This run uses the ASAP7 PDK with modified .lib files. The gates' delay, capacitance and power values were changed, so the results differ from those of the original ASAP7. The other PDK files (.lef, .gds, wire RC) are unchanged.

[config.mk]
export PLATFORM = asap7
export DESIGN_NAME = if_fetch_stage
export DESIGN_NICKNAME = d
export VERILOG_FILES = /design/src/rtl/if_fetch_stage.sv
export SDC_FILE = /design/constraint.sdc
export NUM_CORES = 1
export LEC_CHECK = 0
export BUFFER_PORTS_ARGS = -buffer_cell BUFx2_ASAP7_75t_R
export CAP_MARGIN = 0
export CORE_MARGIN = 0.5
export CORE_UTILIZATION = 55
export CORNER = WC
export DETAILED_ROUTE_END_ITERATION = 10
export GPL_ROUTABILITY_DRIVEN = 0
export PLACE_DENSITY = 0.8
export SETUP_SLACK_MARGIN = 10.0
export SLEW_MARGIN = 20
export SYNTH_ARGS = -nofsm -noshare
export SYNTH_HDL_FRONTEND = slang
export SYNTH_SLANG_ARGS = --single-unit
export WC_NLDM_LIB_FILES = /design/modified/asap7sc7p5t_AO_RVT_SS_nldm_211120.lib /design/modified/asap7sc7p5t_INVBUF_RVT_SS_nldm_220122.lib /design/modified/asap7sc7p5t_OA_RVT_SS_nldm_211120.lib /design/modified/asap7sc7p5t_SIMPLE_RVT_SS_nldm_211120.lib /design/modified/asap7sc7p5t_SEQ_RVT_SS_nldm_220123.lib
[constraint.sdc]
# times in ps, capacitances in fF
create_clock -name clk -period 1002 [get_ports clk]
set_clock_uncertainty 15 [all_clocks]
set_input_delay 50.1 -clock clk [delete_from_list [all_inputs] [get_ports clk]]
set_output_delay 50.1 -clock clk [all_outputs]
set_load 1 [all_outputs]
[src/rtl/if_fetch_stage.sv]
// Instruction-fetch stage: owns the PC, fetches words over a req/ready handshake,
// and feeds a registered instruction plus PC+4 to the IF/ID register every cycle.
module if_fetch_stage #(
  parameter logic [31:0] RESET_PC = 32'h0000_0000,
  parameter logic [31:0] NOP_WORD = 32'h0000_0000
) (
  input  logic        clk,
  input  logic        rst_n,
  input  logic        stall,
  input  logic        redirect,
  input  logic [31:0] redirect_pc,
  output logic        imem_req,
  output logic [31:0] imem_addr,
  input  logic        imem_ready,
  input  logic [31:0] imem_rdata,
  output logic [31:0] ins,
  output logic [31:0] pcp4,
  output logic        ins_valid,
  output logic [1:0]  dbg_state
);

  // Handshake: a fetch completes on a cycle with imem_req & imem_ready; while
  // imem_req=1 and imem_ready=0 imem_addr holds, and imem_rdata is ignored otherwise.
  typedef enum logic [1:0] {
    FETCH = 2'd0,
    HOLD  = 2'd1,
    DROP  = 2'd2
  } state_t;

  state_t      state_q, state_d;
  logic [31:0] pc_q, pc_d;
  logic [31:0] hold_buf_q, hold_buf_d;
  logic [31:0] tgt_r_q, tgt_r_d;
  logic [31:0] ins_q, ins_d;
  logic [31:0] pcp4_q, pcp4_d;
  logic        ins_valid_q, ins_valid_d;
  logic [31:0] target;
  logic [31:0] pc_inc;

  assign target    = {redirect_pc[31:2], 2'b00};
  assign pc_inc    = pc_q + 32'd4;
  assign imem_addr = pc_q;
  assign imem_req  = rst_n & (state_q != HOLD);
  assign ins       = ins_q;
  assign pcp4      = pcp4_q;
  assign ins_valid = ins_valid_q;
  assign dbg_state = state_q;

  always_comb begin
    state_d     = state_q;
    pc_d        = pc_q;
    hold_buf_d  = hold_buf_q;
    tgt_r_d     = tgt_r_q;
    ins_d       = ins_q;
    pcp4_d      = pcp4_q;
    ins_valid_d = ins_valid_q;
    case (state_q)
      FETCH: begin
        if (redirect) begin
          ins_d       = NOP_WORD;
          ins_valid_d = 1'b0;
          if (imem_ready) begin
            pc_d = target;
          end else begin
            // The in-flight request must still complete, so wait it out in DROP.
            tgt_r_d = target;
            state_d = DROP;
          end
        end else if (stall) begin
          if (imem_ready) begin
            hold_buf_d = imem_rdata;
            state_d    = HOLD;
          end
        end else if (imem_ready) begin
          ins_d       = imem_rdata;
          pcp4_d      = pc_inc;
          ins_valid_d = 1'b1;
          pc_d        = pc_inc;
        end else begin
          ins_d       = NOP_WORD;
          ins_valid_d = 1'b0;
        end
      end
      HOLD: begin
        if (redirect) begin
          pc_d        = target;
          ins_d       = NOP_WORD;
          ins_valid_d = 1'b0;
          state_d     = FETCH;
        end else if (!stall) begin
          ins_d       = hold_buf_q;
          pcp4_d      = pc_inc;
          ins_valid_d = 1'b1;
          pc_d        = pc_inc;
          state_d     = FETCH;
        end
      end
      DROP: begin
        ins_d       = NOP_WORD;
        ins_valid_d = 1'b0;
        if (redirect) tgt_r_d = target;
        if (imem_ready) begin
          pc_d    = redirect ? target : tgt_r_q;
          state_d = FETCH;
        end
      end
      default: state_d = FETCH;
    endcase
  end

  always_ff @(posedge clk or negedge rst_n) begin
    if (!rst_n) begin
      state_q     <= FETCH;
      pc_q        <= RESET_PC;
      hold_buf_q  <= 32'h0;
      tgt_r_q     <= 32'h0;
      ins_q       <= NOP_WORD;
      pcp4_q      <= RESET_PC;
      ins_valid_q <= 1'b0;
    end else begin
      state_q     <= state_d;
      pc_q        <= pc_d;
      hold_buf_q  <= hold_buf_d;
      tgt_r_q     <= tgt_r_d;
      ins_q       <= ins_d;
      pcp4_q      <= pcp4_d;
      ins_valid_q <= ins_valid_d;
    end
  end

endmodule

[asap7_excerpts/config.mk]
# Some lines of asap7/config.mk
# The design's config.mk overrides what is set with ?=.
export DONT_USE_CELLS          = *x1p*_ASAP7* *xp*_ASAP7*
export DONT_USE_CELLS          += SDF* ICG*
export MIN_ROUTING_LAYER       ?= M2
export MIN_CLK_ROUTING_LAYER   ?= M4
export MAX_ROUTING_LAYER       ?= M7
[asap7_excerpts/tech.lef]
# Some lines of asap7/lef/asap7_tech_1x_201209.lef
LAYER M2
  TYPE ROUTING ;
  DIRECTION HORIZONTAL ;
  WIDTH 0.018 ;
  PITCH 0.045 0.036 ;
END M2
LAYER M3
  TYPE ROUTING ;
  DIRECTION VERTICAL ;
  PITCH 0.036 ;
  WIDTH 0.018 ;
END M3
LAYER M4
  TYPE ROUTING ;
  DIRECTION HORIZONTAL ;
  PITCH 0.048 ;
  WIDTH 0.024 ;
END M4
LAYER M5
  TYPE ROUTING ;
  DIRECTION VERTICAL ;
  PITCH 0.048 ;
  WIDTH 0.024 ;
END M5
LAYER M6
  TYPE ROUTING ;
  DIRECTION HORIZONTAL ;
  PITCH 0.064 ;
  WIDTH 0.032 ;
END M6
LAYER M7
  TYPE ROUTING ;
  DIRECTION VERTICAL ;
  PITCH 0.064 ;
  WIDTH 0.032 ;
  TYPE ROUTING ;
  DIRECTION VERTICAL ;
END M7
# Some lines of asap7/lef/asap7sc7p5t_28_R_1x_220121a.lef
SITE asap7sc7p5t
  CLASS CORE ;
  SIZE 0.054 BY 0.270 ;
END asap7sc7p5t
[asap7_excerpts/setRC.tcl]
# Some lines of asap7/setRC.tcl
# Resistance in kohm and capacitance in fF, per um of wire. Final timing uses extracted values instead.
set_layer_rc -layer M2 -resistance 4.62311E-02 -capacitance 1.84542E-01
set_layer_rc -layer M3 -resistance 3.63251E-02 -capacitance 1.53955E-01
set_layer_rc -layer M4 -resistance 2.03083E-02 -capacitance 1.89434E-01
set_layer_rc -layer M5 -resistance 1.93005E-02 -capacitance 1.71593E-01
set_layer_rc -layer M6 -resistance 1.18619E-02 -capacitance 1.76146E-01
set_layer_rc -layer M7 -resistance 1.25311E-02 -capacitance 1.47030E-01
set_wire_rc -signal -resistance 3.23151E-02 -capacitance 1.73323E-01
set_wire_rc -clock -resistance 5.13971E-02 -capacitance 1.44549E-01
[asap7_excerpts/modified/cells.lib]
/* modified .lib (not the original values) */
/* Excerpt of the modified library that the flow read. It holds, for a selection of cell families,
   the type with the most total area after synthesis of the first run. Some cells of the worst setup
   path after layout of the first run are included. Some of that path's arcs have their delay table,
   with only the index points near the path's slews and loads. Where several tables fit an arc's
   edges, the slowest sets its delay; tables that set no delay on this path are left out. Further
   tables are examples, with their first few index points only. Units and nominal conditions, the
   same in each file, are given once. Everything else is left out. */
/* /design/modified/asap7sc7p5t_AO_RVT_SS_nldm_211120.lib (modified) */
library (asap7sc7p5t_AO_RVT_SS_nldm_211120) {
  delay_model : table_lookup;
  capacitive_load_unit (1,ff);
  leakage_power_unit : "1pW";
  time_unit : "1ps";
  voltage_unit : "1V";
  nom_voltage : 0.63;
  lu_table_template (delay_template_7x7_x1) {
    variable_1 : input_net_transition;
    variable_2 : total_output_net_capacitance;
  }
  power_lut_template (power_template_7x7_x1) {
    variable_1 : input_transition_time;
    variable_2 : total_output_net_capacitance;
  }
  cell (AO21x1_ASAP7_75t_R) {
    area : 0.08748;
    leakage_power () {
      value : 1244.54;
    }
    pin (Y) {
      direction : output;
      function : "(A1 * A2) + (B)";
      internal_power () {
        related_pin : "B";
        when : "(!A1 * !A2)";
        rise_power (power_template_7x7_x1) {
          index_1 ("5, 10");
          index_2 ("0.72, 1.44, 2.88");
          values ( \
            "0.078439, 0.0810122, 0.0829787", \
            "0.0761669, 0.0788396, 0.080992" \
          );
        }
      }
    }
    pin (A1) {
      direction : input;
      capacitance : 0.627697;
    }
    pin (A2) {
      direction : input;
      capacitance : 0.644467;
    }
    pin (B) {
      direction : input;
      capacitance : 0.645552;
    }
  }
  cell (AO22x1_ASAP7_75t_R) {
    area : 0.13122;
    pin (Y) {
      direction : output;
      function : "(A1 * A2) + (B1 * B2)";
      timing () {
        related_pin : "B1";
        timing_sense : positive_unate;
        timing_type : combinational;
        when : "(!A1 * A2 * B2)";
        cell_fall (delay_template_7x7_x1) {
          index_1 ("10, 20, 40");
          index_2 ("0.72, 1.44");
          values ( \
            "43.2386, 48.8983", \
            "46.4335, 52.1153", \
            "53.5964, 59.3074" \
          );
        }
      }
    }
    pin (A1) {
      direction : input;
      capacitance : 0.423846;
    }
    pin (A2) {
      direction : input;
      capacitance : 0.464428;
    }
    pin (B1) {
      direction : input;
      capacitance : 0.451168;
    }
    pin (B2) {
      direction : input;
      capacitance : 0.482365;
    }
  }
}
/* /design/modified/asap7sc7p5t_INVBUF_RVT_SS_nldm_220122.lib (modified) */
library (asap7sc7p5t_INVBUF_RVT_SS_nldm_211120) {
  lu_table_template (delay_template_7x7_x1) {
    variable_1 : input_net_transition;
    variable_2 : total_output_net_capacitance;
  }
  cell (BUFx2_ASAP7_75t_R) {
    area : 0.0729;
    leakage_power () {
      value : 1244.69;
    }
    pin (Y) {
      direction : output;
      function : "A";
      timing () {
        related_pin : "A";
        timing_sense : positive_unate;
        timing_type : combinational;
        cell_fall (delay_template_7x7_x1) {
          index_1 ("40, 80, 160");
          index_2 ("11.52, 23.04, 46.08, 92.16");
          values ( \
            "70.2092, 99.6715, 158.327, 275.456", \
            "82.7436, 112.168, 170.251, 287.37", \
            "99.3805, 128.996, 187.403, 303.337" \
          );
        }
      }
    }
    pin (A) {
      direction : input;
      capacitance : 0.582475;
    }
  }
  cell (INVx1_ASAP7_75t_R) {
    area : 0.04374;
    leakage_power () {
      value : 813.232;
    }
    pin (Y) {
      direction : output;
      function : "!A";
      timing () {
        related_pin : "A";
        timing_sense : negative_unate;
        timing_type : combinational;
        cell_rise (delay_template_7x7_x1) {
          index_1 ("5, 10, 20");
          index_2 ("0.72, 1.44");
          values ( \
            "8.14754, 11.9911", \
            "9.59851, 13.4686", \
            "12.4722, 16.4236" \
          );
        }
      }
    }
    pin (A) {
      direction : input;
      capacitance : 0.491951;
    }
  }
}
/* /design/modified/asap7sc7p5t_OA_RVT_SS_nldm_211120.lib (modified) */
library (asap7sc7p5t_OA_RVT_SS_nldm_211120) {
  lu_table_template (delay_template_7x7_x1) {
    variable_1 : input_net_transition;
    variable_2 : total_output_net_capacitance;
  }
  cell (OA211x2_ASAP7_75t_R) {
    area : 0.11664;
    pin (Y) {
      direction : output;
      function : "(A1 * B * C) + (A2 * B * C)";
      timing () {
        related_pin : "B";
        timing_sense : positive_unate;
        timing_type : combinational;
        when : "(A1 * A2 * C)";
        cell_fall (delay_template_7x7_x1) {
          index_1 ("160, 320");
          index_2 ("1.44, 2.88");
          values ( \
            "86.5469, 92.0089", \
            "115.925, 122.073" \
          );
        }
      }
    }
    pin (A1) {
      direction : input;
      capacitance : 0.452518;
    }
    pin (A2) {
      direction : input;
      capacitance : 0.481403;
    }
    pin (B) {
      direction : input;
      capacitance : 0.364942;
    }
    pin (C) {
      direction : input;
      capacitance : 0.375156;
    }
  }
  cell (OA21x2_ASAP7_75t_R) {
    area : 0.10206;
    leakage_power () {
      value : 2570.55;
    }
    pin (Y) {
      direction : output;
      function : "(A1 * B) + (A2 * B)";
    }
    pin (A1) {
      direction : input;
      capacitance : 0.513005;
    }
    pin (A2) {
      direction : input;
      capacitance : 0.542924;
    }
    pin (B) {
      direction : input;
      capacitance : 0.531608;
    }
  }
}
/* /design/modified/asap7sc7p5t_SIMPLE_RVT_SS_nldm_211120.lib (modified) */
library (asap7sc7p5t_SIMPLE_RVT_SS_nldm_211120) {
  lu_table_template (delay_template_7x7_x1) {
    variable_1 : input_net_transition;
    variable_2 : total_output_net_capacitance;
  }
  power_lut_template (power_template_7x7_x1) {
    variable_1 : input_transition_time;
    variable_2 : total_output_net_capacitance;
  }
  cell (AND2x2_ASAP7_75t_R) {
    area : 0.08748;
    leakage_power () {
      value : 1468;
    }
    pin (Y) {
      direction : output;
      function : "(A * B)";
      timing () {
        related_pin : "A";
        timing_sense : positive_unate;
        timing_type : combinational;
        cell_rise (delay_template_7x7_x1) {
          index_1 ("5, 10, 20");
          index_2 ("1.44, 2.88");
          values ( \
            "30.3148, 36.3933", \
            "31.8425, 37.9179", \
            "34.6488, 40.7054" \
          );
        }
      }
    }
    pin (A) {
      direction : input;
      capacitance : 0.53252;
    }
    pin (B) {
      direction : input;
      capacitance : 0.583562;
    }
  }
  cell (NAND2x1_ASAP7_75t_R) {
    area : 0.08748;
    leakage_power () {
      value : 1091.29;
    }
    pin (Y) {
      direction : output;
      function : "(!A) + (!B)";
      timing () {
        related_pin : "A";
        timing_sense : negative_unate;
        timing_type : combinational;
        cell_rise (delay_template_7x7_x1) {
          index_1 ("5, 10");
          index_2 ("0.72, 1.44, 2.88");
          values ( \
            "20.2289, 26.6432, 39.2016", \
            "22.4509, 28.9203, 41.5308" \
          );
        }
      }
    }
    pin (A) {
      direction : input;
      capacitance : 0.82316;
    }
    pin (B) {
      direction : input;
      capacitance : 0.822755;
    }
  }
  cell (NOR2x1_ASAP7_75t_R) {
    area : 0.08748;
    leakage_power () {
      value : 919.72;
    }
    pin (Y) {
      direction : output;
      function : "(!A * !B)";
      timing () {
        related_pin : "A";
        timing_sense : negative_unate;
        timing_type : combinational;
        cell_fall (delay_template_7x7_x1) {
          index_1 ("80, 160, 320");
          index_2 ("0.72, 1.44");
          values ( \
            "28.9982, 34.6038", \
            "40.3334, 48.0677", \
            "56.9313, 67.3909" \
          );
        }
      }
      internal_power () {
        related_pin : "B";
        rise_power (power_template_7x7_x1) {
          index_1 ("5, 10, 20");
          index_2 ("0.72, 1.44");
          values ( \
            "0.116391, 0.118085", \
            "0.11327, 0.115302", \
            "0.110753, 0.112406" \
          );
        }
      }
    }
    pin (A) {
      direction : input;
      capacitance : 0.846185;
    }
    pin (B) {
      direction : input;
      capacitance : 0.860089;
    }
  }
  cell (OR3x1_ASAP7_75t_R) {
    area : 0.08748;
    leakage_power () {
      value : 1490.16;
    }
    pin (Y) {
      direction : output;
      function : "(A) + (B) + (C)";
      timing () {
        related_pin : "A";
        timing_sense : positive_unate;
        timing_type : combinational;
        cell_rise (delay_template_7x7_x1) {
          index_1 ("5, 10, 20");
          index_2 ("0.72, 1.44, 2.88");
          values ( \
            "17.5182, 21.9562, 30.4603", \
            "19.1064, 23.5662, 32.1104", \
            "22.2735, 26.7097, 35.1568" \
          );
        }
      }
    }
    pin (A) {
      direction : input;
      capacitance : 0.609589;
    }
    pin (B) {
      direction : input;
      capacitance : 0.567102;
    }
    pin (C) {
      direction : input;
      capacitance : 0.567681;
    }
  }
  cell (TIEHIx1_ASAP7_75t_R) {
    area : 0.04374;
    leakage_power () {
      value : 1.01567;
    }
    pin (H) {
      direction : output;
      function : "1";
    }
  }
  cell (XNOR2x2_ASAP7_75t_R) {
    area : 0.16038;
    leakage_power () {
      value : 3214.36;
    }
    pin (Y) {
      direction : output;
      function : "(A * B) + (!A * !B)";
      timing () {
        related_pin : "A";
        timing_sense : positive_unate;
        timing_type : combinational;
        when : "B";
        cell_rise (delay_template_7x7_x1) {
          index_1 ("5, 10");
          index_2 ("1.44, 2.88");
          values ( \
            "34.1595, 40.4636", \
            "35.5771, 41.8835" \
          );
        }
      }
    }
    pin (A) {
      direction : input;
      capacitance : 0.920235;
    }
    pin (B) {
      direction : input;
      capacitance : 0.875967;
    }
  }
}
/* /design/modified/asap7sc7p5t_SEQ_RVT_SS_nldm_220123.lib (modified) */
library (asap7sc7p5t_SEQ_RVT_SS_nldm_220123) {
  lu_table_template (delay_template_7x7) {
    variable_1 : input_net_transition;
    variable_2 : total_output_net_capacitance;
  }
  power_lut_template (passive_power_template_7x1) {
    variable_1 : input_transition_time;
  }
  cell (DFFASRHQNx1_ASAP7_75t_R) {
    area : 0.37908;
    leakage_power () {
      value : 2843.12;
    }
    pin (QN) {
      direction : output;
      function : "IQN";
      timing () {
        related_pin : "CLK";
        timing_sense : non_unate;
        timing_type : rising_edge;
        cell_fall (delay_template_7x7) {
          index_1 ("10, 20, 40");
          index_2 ("5.76, 11.52");
          values ( \
            "122.497, 154.218", \
            "126.079, 157.78", \
            "132.772, 164.507" \
          );
        }
      }
    }
    pin (CLK) {
      direction : input;
      capacitance : 0.377564;
      internal_power () {
        when : "(!D * !RESETN * !SETN * !QN)";
        rise_power (passive_power_template_7x1) {
          index_1 ("5, 10, 20");
          values ( \
            "0.212268, 0.210696, 0.208206" \
          );
        }
      }
    }
    pin (D) {
      direction : input;
      capacitance : 0.459196;
    }
    pin (RESETN) {
      direction : input;
      capacitance : 0.612502;
    }
    pin (SETN) {
      direction : input;
      capacitance : 0.892977;
    }
    ff (IQN,IQNN) {
      clear : "!SETN";
      clocked_on : "CLK";
      next_state : "!D";
      preset : "!RESETN";
    }
  }
}
# results with the modified .lib
-- The excerpt's cells in the synthesized netlist of the first run
- instances and area (cell type ; count ; area of all instances (um^2)):
    DFFASRHQNx1 ; 163 ; 61.790
    AO21x1 ; 104 ; 9.098
    NOR2x1 ; 81 ; 7.086
    INVx1 ; 153 ; 6.692
    OA21x2 ; 53 ; 5.409
    BUFx2 ; 42 ; 3.062
    OR3x1 ; 30 ; 2.624
    AND2x2 ; 27 ; 2.362
    OA211x2 ; 16 ; 1.866
    NAND2x1 ; 14 ; 1.225
    XNOR2x2 ; 6 ; 0.962
    AO22x1 ; 5 ; 0.656
    TIEHIx1 ; 1 ; 0.044
    other types (31) ; 178 ; 22.599
    all cells ; 873 ; 125.475

-- Cell delays on the worst setup path of the routed design of the first run
With extracted wires. A load is pins plus wire; the timer also models wire resistance, so a delay can differ from the table's value at that load.
- kind: reg-to-reg
- launch clock arrival: 137.8 ps
- arcs (cell type ; arc ; edge in and out ; wire delay to the input (ps) ; slew at the input (ps) ; load (fF) ; arc delay (ps)):
    DFFASRHQNx1 ; CLK -> QN ; rise -> fall ; 0.0 ; 25.0 ; 9.68 ; 148.4
    NOR2x1 ; B -> Y ; fall -> rise ; 1.7 ; 126.9 ; 3.79 ; 56.0
    AO31x2 ; B -> Y ; rise -> rise ; 0.1 ; 77.6 ; 26.87 ; 155.3
    NOR2x1 ; A -> Y ; rise -> fall ; 1.2 ; 236.1 ; 0.61 ; 46.9
    BUFx2 ; A -> Y ; fall -> fall ; 0.0 ; 47.3 ; 30.60 ; 108.8
    OA211x2 ; B -> Y ; fall -> fall ; 22.7 ; 198.5 ; 0.56 ; 90.2
    AO22x1 ; B1 -> Y ; fall -> fall ; 0.0 ; 21.5 ; 0.59 ; 45.9
- arrival time: 815.3 ps
- data required time: 1113.3 ps
- path slack: 298.0 ps

# results with the modified .lib
==> results.sh, run 1 <==
export IMPL_finalSetupViolCount=0
export IMPL_cpLargestDelayFamily="compound AO/OA/AOI/OAI gates"
export IMPL_grt_total_usage_pct=13.8
export IMPL_max_freq_mhz=1420
export IMPL_power_density_nw_per_um2=2600
export IMPL_path_class="reg2reg"
export IMPL_start_util_pct=56.3
export IMPL_p_seq_share_pct=43.9
export IMPL_gr_total_overflow=0
export IMPL_root_buffer="BUFx4"
export IMPL_area_growth_pct=30.7
export IMPL_grt_first_pass_wirelength_um=4660
export IMPL_cts_buffer_depth=2
export IMPL_min_period_ps=704
export IMPL_crit_fanout=35
export IMPL_hold_violations=0
export IMPL_status="finished clean"
export IMPL_synth_cell_types=44
export IMPL_combPwrFrac_pct=31.4
export IMPL_cp_data_required_time_ps=1113
export IMPL_worst_slack_ps=298
export IMPL_num_rows=55
export IMPL_numPortBuffers=166
export IMPL_htreeDepth=4
export IMPL_firstDrtPassIters=5
export IMPL_die_y_um=16.1
export IMPL_p_switching_w=0.000152
export IMPL_dieArea_um2=259
export IMPL_path_buf_inv=1
export IMPL_p_int_w=0.000274
export IMPL_arrival_ps=815
export IMPL_leakagePower_nw=1160
export IMPL_grt_pass1_vias=9428
export IMPL_place_ws_ps=321
export IMPL_rr_endpoint="imem_addr[23]"
export IMPL_yosysWarnings=1
export IMPL_synth_seq_cells=163
export IMPL_fin_crit_sh_pct=70.3
export IMPL_p_sw_share_pct=35.6
export IMPL_max_cap_violations=0
export IMPL_worstMarginPinSlew_ps=292
export IMPL_cts_sinks=163
export IMPL_p_clk_share_pct=24.7
export IMPL_cp_common_cell="NOR2x1"
export IMPL_synthFlopType="DFFASRHQNx1"
export IMPL_rsz0062_at_grt="false"
export IMPL_drc=0
export IMPL_antennaDiodeCount=0
export IMPL_postCtsSetupBuffers=0
export IMPL_cp_start_kind="register"
export IMPL_ys_seq_area_share_pct=49.2
export IMPL_cp_slowest_cell="AO31x2"
export IMPL_async_flop_share_pct=100
export IMPL_ios=169
export IMPL_crit_chain="NOR2x1, AO31x2, NOR2x1, BUFx2, OA211x2, AO22x1"
export IMPL_drive_above_1_share_pct=39.1
export IMPL_grt_max_degree=83
export IMPL_max_stage_delay_ps=155
export IMPL_slew_viol_final=0
export IMPL_cts_tree="done"
export IMPL_wl_um=2950
export IMPL_min_from="redirect_pc[30]"
export IMPL_netlist_area_um2=125
export IMPL_wl_per_cell_um=1.98
export IMPL_hold_end="imem_addr[30]"
export IMPL_hold_class="in2reg"
export IMPL_syn_area_per_cell_um2=0.144
export IMPL_ant_nets=0
export IMPL_fill_cells=1090
export IMPL_synthCells=873
export IMPL_dr_total_vias=10400
export IMPL_die_w_um=16.1
export IMPL_holdPathStages=6
export IMPL_r2r_cells=6
export IMPL_cts_buffers_inserted=17
export IMPL_max_slew_margin_pct=8.73
export IMPL_vias_per_cell=7.00
export IMPL_clkLatencyLatePin_ps=141
export IMPL_nNetsFinal=1436
export IMPL_core_area_um2=223
export IMPL_ir_drop_mv=1.15
export IMPL_ff2ff_setup_slack_ps=298
export IMPL_cts_resized=0
export IMPL_path_clk_slew_ps=26
export IMPL_finalSetupTns_ps=0
export IMPL_hpwl_um=1820
export IMPL_cp_end_kind="register"
export IMPL_first_iter_violations=276
export IMPL_r2r_start="dbg_state[0]"
[layout by cell type, fill, tap and decap left out, types with 14 or more instances in the layout]
cell type      n
NAND2x1       14
AND3x1        18
BUFx10        16
OR4x1         16
AO21x1       104
OR3x1         30
OAI21x1       15
NOR2x1        81
DFFASRHQNx1  163
INVx1        153
TIEHIx1      163
OA211x2       16
OA21x2        53
AO221x1       40
AND2x2        27
BUFx2        369
[worst max-delay path by stage]
stage,to,from,cells past startpoint
3_3_place_gp,imem_addr[23],dbg_state[0],6
6_report,imem_addr[23],dbg_state[0],6
3_5_place_dp,imem_addr[23],dbg_state[0],6
5_1_grt,imem_addr[23],dbg_state[0],6
2_1_floorplan,pcp4[24],imem_addr[7],6
4_1_cts,imem_addr[23],dbg_state[0],6
[per-stage QoR]
step	area, um^2	cells	hold slack (ps)	utilization [%]	power, W
after floorplan	133	1035	7.70	-	0.000271
after detailed placement	143	1257	45.8	64.3	0.000304
after global placement	143	1257	46.6	64.3	0.000303
final	164	1490	4.27	73.6	0.000427
after CTS	164	1485	0.514	73.4	0.000424
after global routing	164	1490	0.215	73.6	0.000441
[area by class of cell]
cell class              count  area [um^2]  share of cell area [%]
inverters                 154         6.75                    4.12
tie cells                 163         7.13                    4.35
well taps                 110         3.21                    1.96
repair buffers            376         27.6                    16.8
clock inverters            15         2.54                    1.55
clock buffers              17         3.37                    2.05
flip-flops and latches    163         61.8                    37.7
multi-input cells         492         51.6                    31.5
[synth_stat cells (2+ instances only)]
cell / n / area [um^2]
NOR2x1: 81 / 7.09
OA211x2: 16 / 1.87
OR3x1: 30 / 2.62
AO32x1: 8 / 0.933
OAI21x1: 15 / 1.75
XNOR2x1: 2 / 0.350
AO31x2: 2 / 0.467
NAND2x1: 14 / 1.22
OA21x2: 53 / 5.41
BUFx3: 13 / 1.14
AND2x2: 27 / 2.36
OR5x1: 5 / 0.583
BUFx6f: 5 / 0.729
AO22x1: 5 / 0.656
OA222x2: 2 / 0.350
NOR3x1: 3 / 0.481
XNOR2x2: 6 / 0.962
DFFASRHQNx1: 163 / 61.8
AOI21x1: 13 / 1.52
AND3x1: 18 / 1.57
AO21x1: 104 / 9.10
BUFx2: 42 / 3.06
AO221x1: 40 / 5.83
AOI22x1: 3 / 0.437
OA22x2: 7 / 1.02
AO22x2: 3 / 0.437
INVx1: 153 / 6.69
BUFx4f: 2 / 0.233
AO222x2: 3 / 0.525
OR2x2: 4 / 0.350
OR4x1: 16 / 1.63
AOI211x1: 3 / 0.525
[sequential cells by signal (all words and copies together) (netlist names)]
name        flops
ins_valid       1
dbg_state       2
tgt_r_q        32
ins            32
hold_buf_q     32
pcp4           32
imem_addr      32
[power groups by stage]
stage	Sequential (W)	Clock [W]	Combinational, W
after floorplan	0.000184	0	0.0000864
after detailed placement	0.000189	0	0.000115
final	0.000187	0.000106	0.000134
after CTS	0.000186	0.000106	0.000132
after global routing	0.000189	0.000111	0.000141
after global placement	0.000188	0	0.000114
[cells by family after synthesis]
kind of cell / synth area share [%]
buffers and inverters: 9.59
AND/OR/NAND/NOR: 14.9
flip-flops: 49.2
XOR/XNOR: 1.17
other: 0.0349
AO/OA/AOI/OAI: 25.1
[worst register-to-register path, stage by stage (launching register included)]
cell and delay [ps]:
DFFASRHQNx1 148, NOR2x1 58, AO31x2 155, NOR2x1 48
BUFx2 109, OA211x2 113, AO22x1 46
[timing repair]
| action | CTS | global route |
|---|---|---|
| setup endpoints to repair | 0 | 0 |
| endpoints found under the hold margin | 165 | 3 |
| hold buffers | 196 | 3 |
[per-layer routing]
| metal | wire length, um | part of all wire, % | global-route usage (%) |
|---|---|---|---|
| M5 | 103 | 3.5 | 3.14 |
| M2 | 967 | 33 | 33.9 |
| M7 | 0 | 0 | 0 |
| M3 | 1470 | 50 | 27.6 |
| M6 | 0 | 0 | 0 |
| M4 | 413 | 14 | 3.44 |
Power figures use the tool's default switching activity.
==> inputs of run 2 (changes only) <==
==> constraint.sdc (replaced) <==
# times in ps, capacitances in fF
create_clock -name clk -period 675 [get_ports clk]
set_clock_uncertainty 15 [all_clocks]
set_input_delay 33.75 -clock clk [delete_from_list [all_inputs] [get_ports clk]]
set_output_delay 33.75 -clock clk [all_outputs]
set_load 1 [all_outputs]
# results with the modified .lib
==> run 2 against run 1 <==
Cell area is 2.7% higher. Fmax up 27%. Sequential power increased by 48%. Setup slack got worse by 180 ps. Clock power up 49%. Total power grew 50%. Sequential cell count is the same. Cell count up 3.8%. Register-to-register slack worse by 180 ps. Wire length increased by 6.5%. Critical endpoint is now imem_addr[4]. Largest power group unchanged. Highest routed layer unchanged.
==> results.sh, run 2 (synthesis results as in run 1) <==
export IMPL_final_common_cell="BUFx2"
export IMPL_wl_per_cell_um=2.03
export IMPL_hold_slack_ps=2.83
export IMPL_numPortBuffers=166
export IMPL_cp_start_kind="register"
export IMPL_grt_first_pass_wirelength_um=4900
export IMPL_grt_max_degree=74
export IMPL_slew_viol_final=0
export IMPL_multi_input_area_um2=51.6
export IMPL_rsz0062_at_grt="false"
export IMPL_crit_chain="INVx1, NAND2x1, AND3x1, AOI211x1, OAI22x1, BUFx2"
export IMPL_cp_end_kind="register"
export IMPL_finalSetupViolCount=0
export IMPL_cts_tree="done"
export IMPL_status="finished clean"
export IMPL_worstMarginPinSlew_ps=227
export IMPL_place_ws_ps=158
export IMPL_first_iter_violations=329
export IMPL_path_clk_slew_ps=27
export IMPL_path_class="reg2reg"
export IMPL_fin_crit_sh_pct=82.0
export IMPL_hold_class="in2reg"
export IMPL_arrival_ps=646
export IMPL_cts_buffers_inserted=17
export IMPL_max_stage_delay_ps=140
export IMPL_max_freq_mhz=1810
export IMPL_hpwl_um=1880
export IMPL_postCtsSetupBuffers=0
export IMPL_worst_slack_ps=122
export IMPL_fin_area_um2=168
export IMPL_finalSetupTns_ps=0
export IMPL_htreeDepth=4
export IMPL_ant_nets=0
export IMPL_vias_per_cell=6.98
export IMPL_max_slew_margin_pct=28.9
export IMPL_power_density_nw_per_um2=3800
export IMPL_hold_violations=0
export IMPL_dr_total_vias=10800
export IMPL_dieArea_um2=259
export IMPL_cts_buffer_depth=2
export IMPL_fill_cells=1047
export IMPL_die_y_um=16.1
export IMPL_gr_total_overflow=0
export IMPL_placed_cell_area_um2=144
export IMPL_wirelength_m2_um=954
export IMPL_wl_um=3140
export IMPL_cts_sinks=163
export IMPL_num_rows=55
export IMPL_die_w_um=16.1
export IMPL_area_growth_pct=34.2
export IMPL_antennaDiodeCount=0
export IMPL_ir_drop_mv=1.97
export IMPL_clkLatencyLatePin_ps=141
export IMPL_min_period_ps=553
export IMPL_drive_above_1_share_pct=41.4
export IMPL_crit_fanout=11
export IMPL_cp_data_required_time_ps=768
export IMPL_grt_total_usage_pct=14.6
export IMPL_start_util_pct=56.3
export IMPL_wl_m3_um=1620
export IMPL_leakagePower_nw=1200
export IMPL_root_buffer="BUFx4"
export IMPL_grt_pass1_vias=9962
export IMPL_final_cell_mix="423 x BUFx2, 163 x DFFASRHQNx1, 163 x TIEHIx1, 153 x INVx1, 104 x AO21x1"
export IMPL_firstDrtPassIters=4
export IMPL_nNetsFinal=1492
export IMPL_cp_slowest_cell="NAND2x1"
export IMPL_max_cap_violations=0
export IMPL_dr_wl_m4_um=451
export IMPL_ios=169
export IMPL_drc=0
export IMPL_core_area_um2=223
export IMPL_ff_latch_area_um2=61.8
run 2: cell count changes in the layout (fill, tap and decap cells not counted):
cell / change
BUFx3: -3
INVx6: -1
CKINVDCx5p33: -3
INVx3: +2
BUFx6f: +4
INVx5: -1
CKINVDCx8: +2
BUFx2: +54
BUFx8: +1
CKINVDCx6p67: +1
run 2: area by class of cell:
cell class	instances	area share (%)
sequential	163	36.7
timing repair buffer	432	19.0
tie	163	4.23
tap	110	1.90
clock inverter	15	1.48
inverter	154	4.01
multi-input combinational	492	30.6
clock buffer	17	2.00
run 2: timing repair:
item / 4_1_cts / 5_1_grt
hold endpoints to repair: 187 / 34
hold buffers: 227 / 24
endpoints found under the setup margin: 0 / 0
run 2: worst paths after layout:
path                              start       endpoint  slack [ps]  depth (start not counted)
max reg2reg                dbg_state[1]   imem_addr[4]         122                          6
max in group asynchronous         rst_n  imem_addr[25]         499                          8
min in group asynchronous         rst_n  imem_addr[15]           7                          6
min                               stall        pcp4[0]           3                          5
max                        dbg_state[1]   imem_addr[4]         122                          6
min reg2reg                    pcp4[23]       pcp4[23]          60                          1
run 2: where the power goes:
part           total, W  internal (W)  switching, W
logic          0.000205     0.0000960      0.000108
clock network  0.000158     0.0000685     0.0000893
registers      0.000277      0.000244     0.0000328
run 2: critical path: cells and delay by family (launching register included):
kind / cells / cell delay (ps)
compound gates: 2 / 49
flops: 1 / 130
simple gates: 2 / 220
buf+inv: 2 / 103
run 2: layer usage:
metal | GRT usage, % | share of wire (%)
M7 | 0 | 0
M5 | 4.07 | 3.9
M3 | 30.6 | 51
M4 | 3.89 | 14
M2 | 33.2 | 30
M6 | 0 | 0
run 2: per-stage QoR:
stage | util (%) | instances | total power [W]
after floorplan | - | 1035 | 0.000402
after global routing | 75.5 | 1546 | 0.000660
after global placement | 64.5 | 1261 | 0.000449
final | 75.5 | 1546 | 0.000640
after CTS | 74.6 | 1520 | 0.000633
after detailed placement | 64.5 | 1261 | 0.000453
==> inputs of run 3 (changes only) <==
--- a/config.mk
+++ b/config.mk
@@ -5,6 +5,7 @@
 export SDC_FILE = /design/constraint.sdc
 export NUM_CORES = 1
 export LEC_CHECK = 0
+export ABC_AREA = 1
 export BUFFER_PORTS_ARGS = -buffer_cell BUFx2_ASAP7_75t_R
 export CAP_MARGIN = 0
 export CORE_MARGIN = 0.5
@@ -12,7 +13,7 @@
 export CORNER = WC
 export DETAILED_ROUTE_END_ITERATION = 10
 export GPL_ROUTABILITY_DRIVEN = 0
-export PLACE_DENSITY = 0.8
+export PLACE_DENSITY = 0.79
 export SETUP_SLACK_MARGIN = 10.0
 export SLEW_MARGIN = 20
 export SYNTH_ARGS = -nofsm -noshare
==> constraint.sdc (replaced) <==
# times in ps, capacitances in fF
create_clock -name clk -period 540 [get_ports clk]
set_clock_uncertainty 15 [all_clocks]
set_input_delay 27 -clock clk [delete_from_list [all_inputs] [get_ports clk]]
set_output_delay 27 -clock clk [all_outputs]
set_load 1 [all_outputs]
# results with the modified .lib
==> run 3 against run 2 <==
Worst hold slack improved by 3.4 ps. Wire length fell by 5.0%. Area after synthesis up 8.4%. Setup slack got worse by 84 ps. Combinational power rose by 37%. Cell count is 12% higher. Non-clock buffer count increased by 21. Largest cell class unchanged. Largest power group unchanged.
==> results.sh, run 3 <==
export IMPL_synth_top_area_share_pct=45.4
export IMPL_fin_crit_sh_pct=93.1
export IMPL_grt_max_degree=88
export IMPL_clkLatencyLatePin_ps=140
export IMPL_cts_buffers_inserted=17
export IMPL_grt_pass1_vias=10300
export IMPL_yosysWarnings=1
export IMPL_finalSetupTns_ps=0
export IMPL_netlist_top_cells_area="DFFASRHQNx1 45%, NOR2x1 9.1%, AO21x1 8.0%, OAI21x1 7.8%, INVx1 6.1%"
export IMPL_dieArea_um2=280
export IMPL_async_flop_share_pct=100
export IMPL_yosysMostFrequentCell="INVx1"
export IMPL_dr_total_vias=11000
export IMPL_final_common_cell="BUFx2"
export IMPL_synthTopCellsByCount="189 x INVx1, 163 x DFFASRHQNx1, 142 x NOR2x1"
export IMPL_core_area_um2=245
export IMPL_firstDrtPassIters=3
export IMPL_cp_start_kind="register"
export IMPL_cts_sinks=163
export IMPL_ff_latch_area_um2=61.8
export IMPL_slew_viol_final=0
export IMPL_nNetsFinal=1669
export IMPL_rsz0062_at_grt="false"
export IMPL_area_growth_pct=34.7
export IMPL_vias_per_cell=6.35
export IMPL_worstMarginPinSlew_ps=239
export IMPL_root_buffer="BUFx4"
export IMPL_cts_tree="done"
export IMPL_max_cap_violations=0
export IMPL_fill_cells=1135
export IMPL_grt_total_usage_pct=13.2
export IMPL_wirelength_m2_um=1000
export IMPL_drive_above_1_share_pct=37.6
export IMPL_crit_fanout=37
export IMPL_antennaDiodeCount=0
export IMPL_numPortBuffers=166
export IMPL_power_w=0.000845
export IMPL_path_class="reg2reg"
export IMPL_ant_nets=0
export IMPL_min_period_ps=503
export IMPL_synthCells=1019
export IMPL_power_density_nw_per_um2=4610
export IMPL_grt_first_pass_wirelength_um=4890
export IMPL_max_freq_mhz=1990
export IMPL_cts_buffer_depth=2
export IMPL_netlist_area_um2=136
export IMPL_synth_top_area_cell="DFFASRHQNx1"
export IMPL_hold_class="in2async"
export IMPL_ir_drop_mv=2.25
export IMPL_htreeDepth=4
export IMPL_synth_cell_types=28
export IMPL_syn_area_per_cell_um2=0.133
export IMPL_drc=0
export IMPL_wl_um=2990
export IMPL_hold_buffers=261
export IMPL_postCtsSetupBuffers=0
export IMPL_leakagePower_nw=1370
export IMPL_cp_end_kind="register"
export IMPL_hold_violations=0
export IMPL_start_util_pct=55.4
export IMPL_path_clk_slew_ps=28
export IMPL_hpwl_um=1950
export IMPL_wl_per_cell_um=1.73
export IMPL_finalSetupViolCount=0
export IMPL_multi_input_area_um2=61.6
export IMPL_ios=169
export IMPL_first_iter_violations=234
export IMPL_dr_wl_m4_um=336
export IMPL_cp_data_required_time_ps=632
export IMPL_die_w_um=16.7
export IMPL_num_rows=58
export IMPL_gr_total_overflow=0
export IMPL_arrival_ps=594
export IMPL_synth_seq_cells=163
export IMPL_ys_seq_area_share_pct=45.4
export IMPL_wl_m3_um=1570
export IMPL_synthFlopType="DFFASRHQNx1"
export IMPL_max_slew_margin_pct=25.2
export IMPL_status="finished clean"
export IMPL_die_y_um=16.7
export IMPL_final_cell_mix="436 x BUFx2, 187 x INVx1, 163 x DFFASRHQNx1, 163 x TIEHIx1, 142 x NOR2x1"
==> run 3: cell types whose count changed in the layout (fill, tap and decap cells not counted), moves of 19 or more <==
| cell | change |
|---|---|
| AO221x1 | -40 |
| OAI21x1 | +76 |
| OAI22x1 | +40 |
| NOR2x1 | +61 |
| NAND2x1 | +56 |
| AO21x1 | +19 |
| INVx1 | +34 |
| OR3x1 | -28 |
==> run 3: area by class of cell <==
cell class                      instances  area share, %
Timing Repair Buffer                  453           18.7
Multi-Input combinational cell        608           33.6
Sequential cell                       163           33.7
Clock inverter                         14           1.66
Tie cell                              163           3.89
Inverter                              194           4.71
Clock buffer                           18           1.89
Tap cell                              116           1.85
==> run 3: through the flow <==
step | cell area [um^2] | util [%] | hold WS, ps | setup WS [ps] | std cells
2_1_floorplan | 143 | - | -15.4 | 89.2 | 1181
3_3_place_gp | 157 | 64.0 | 44.1 | 62.4 | 1430
3_5_place_dp | 157 | 64.0 | 43.7 | 56.9 | 1430
4_1_cts | 182 | 74.4 | 0.127 | 47.5 | 1723
5_1_grt | 183 | 74.7 | 1.60 | 26.3 | 1729
6_report | 183 | 74.7 | 6.25 | 37.3 | 1729
==> run 3: worst paths after layout <==
check                                     start             to  slack, ps  cells past startpoint
worst min register to register       tgt_r_q[1]   imem_addr[1]         56                      1
worst max-delay path               dbg_state[1]   imem_addr[2]         37                      7
worst min-delay path                      rst_n    tgt_r_q[12]          6                      6
max in group asynchronous                 rst_n       pcp4[10]        393                      7
min in group clk                redirect_pc[31]  imem_addr[31]          7                      6
worst max register to register     dbg_state[1]   imem_addr[2]         37                      7
==> run 3: report_power, final <==
part           internal (W)  switching, W  total, W
sequential         0.000313     0.0000462  0.000359
clock             0.0000883      0.000116  0.000204
combinational      0.000125      0.000155  0.000281
total              0.000526      0.000317  0.000845
==> run 3: worst max-delay path, cell delays in order, from the launching register on <==
cell and delay, ps:
DFFASRHQNx1 114, INVx1 47, AO21x2 67, BUFx3 92
OA21x2 53, BUFx2 33, OAI21x1 15, BUFx2 33
==> run 3: routing by layer <==
metal | share of wire, % | global-route usage, % | up-vias
M3 | 53 | 28.2 | 796
M6 | 0 | 0 | 0
M1 | - | - | 4201
M4 | 11 | 3.48 | 114
M5 | 2.5 | 2.86 | 0
M7 | 0 | 0 | -
M2 | 34 | 30.2 | 5867
==> run 3: cell families after synthesis <==
logic type                count (synthesis)  share of synthesized area [%]
xor gates and xnor gates                 12                           1.42
other                                     1                         0.0322
buffers and inverters                   247                           9.26
and+or+nand+nor                         281                           19.0
DFF                                     163                           45.4
AOI/OAI and AO/OA                       315                           24.8
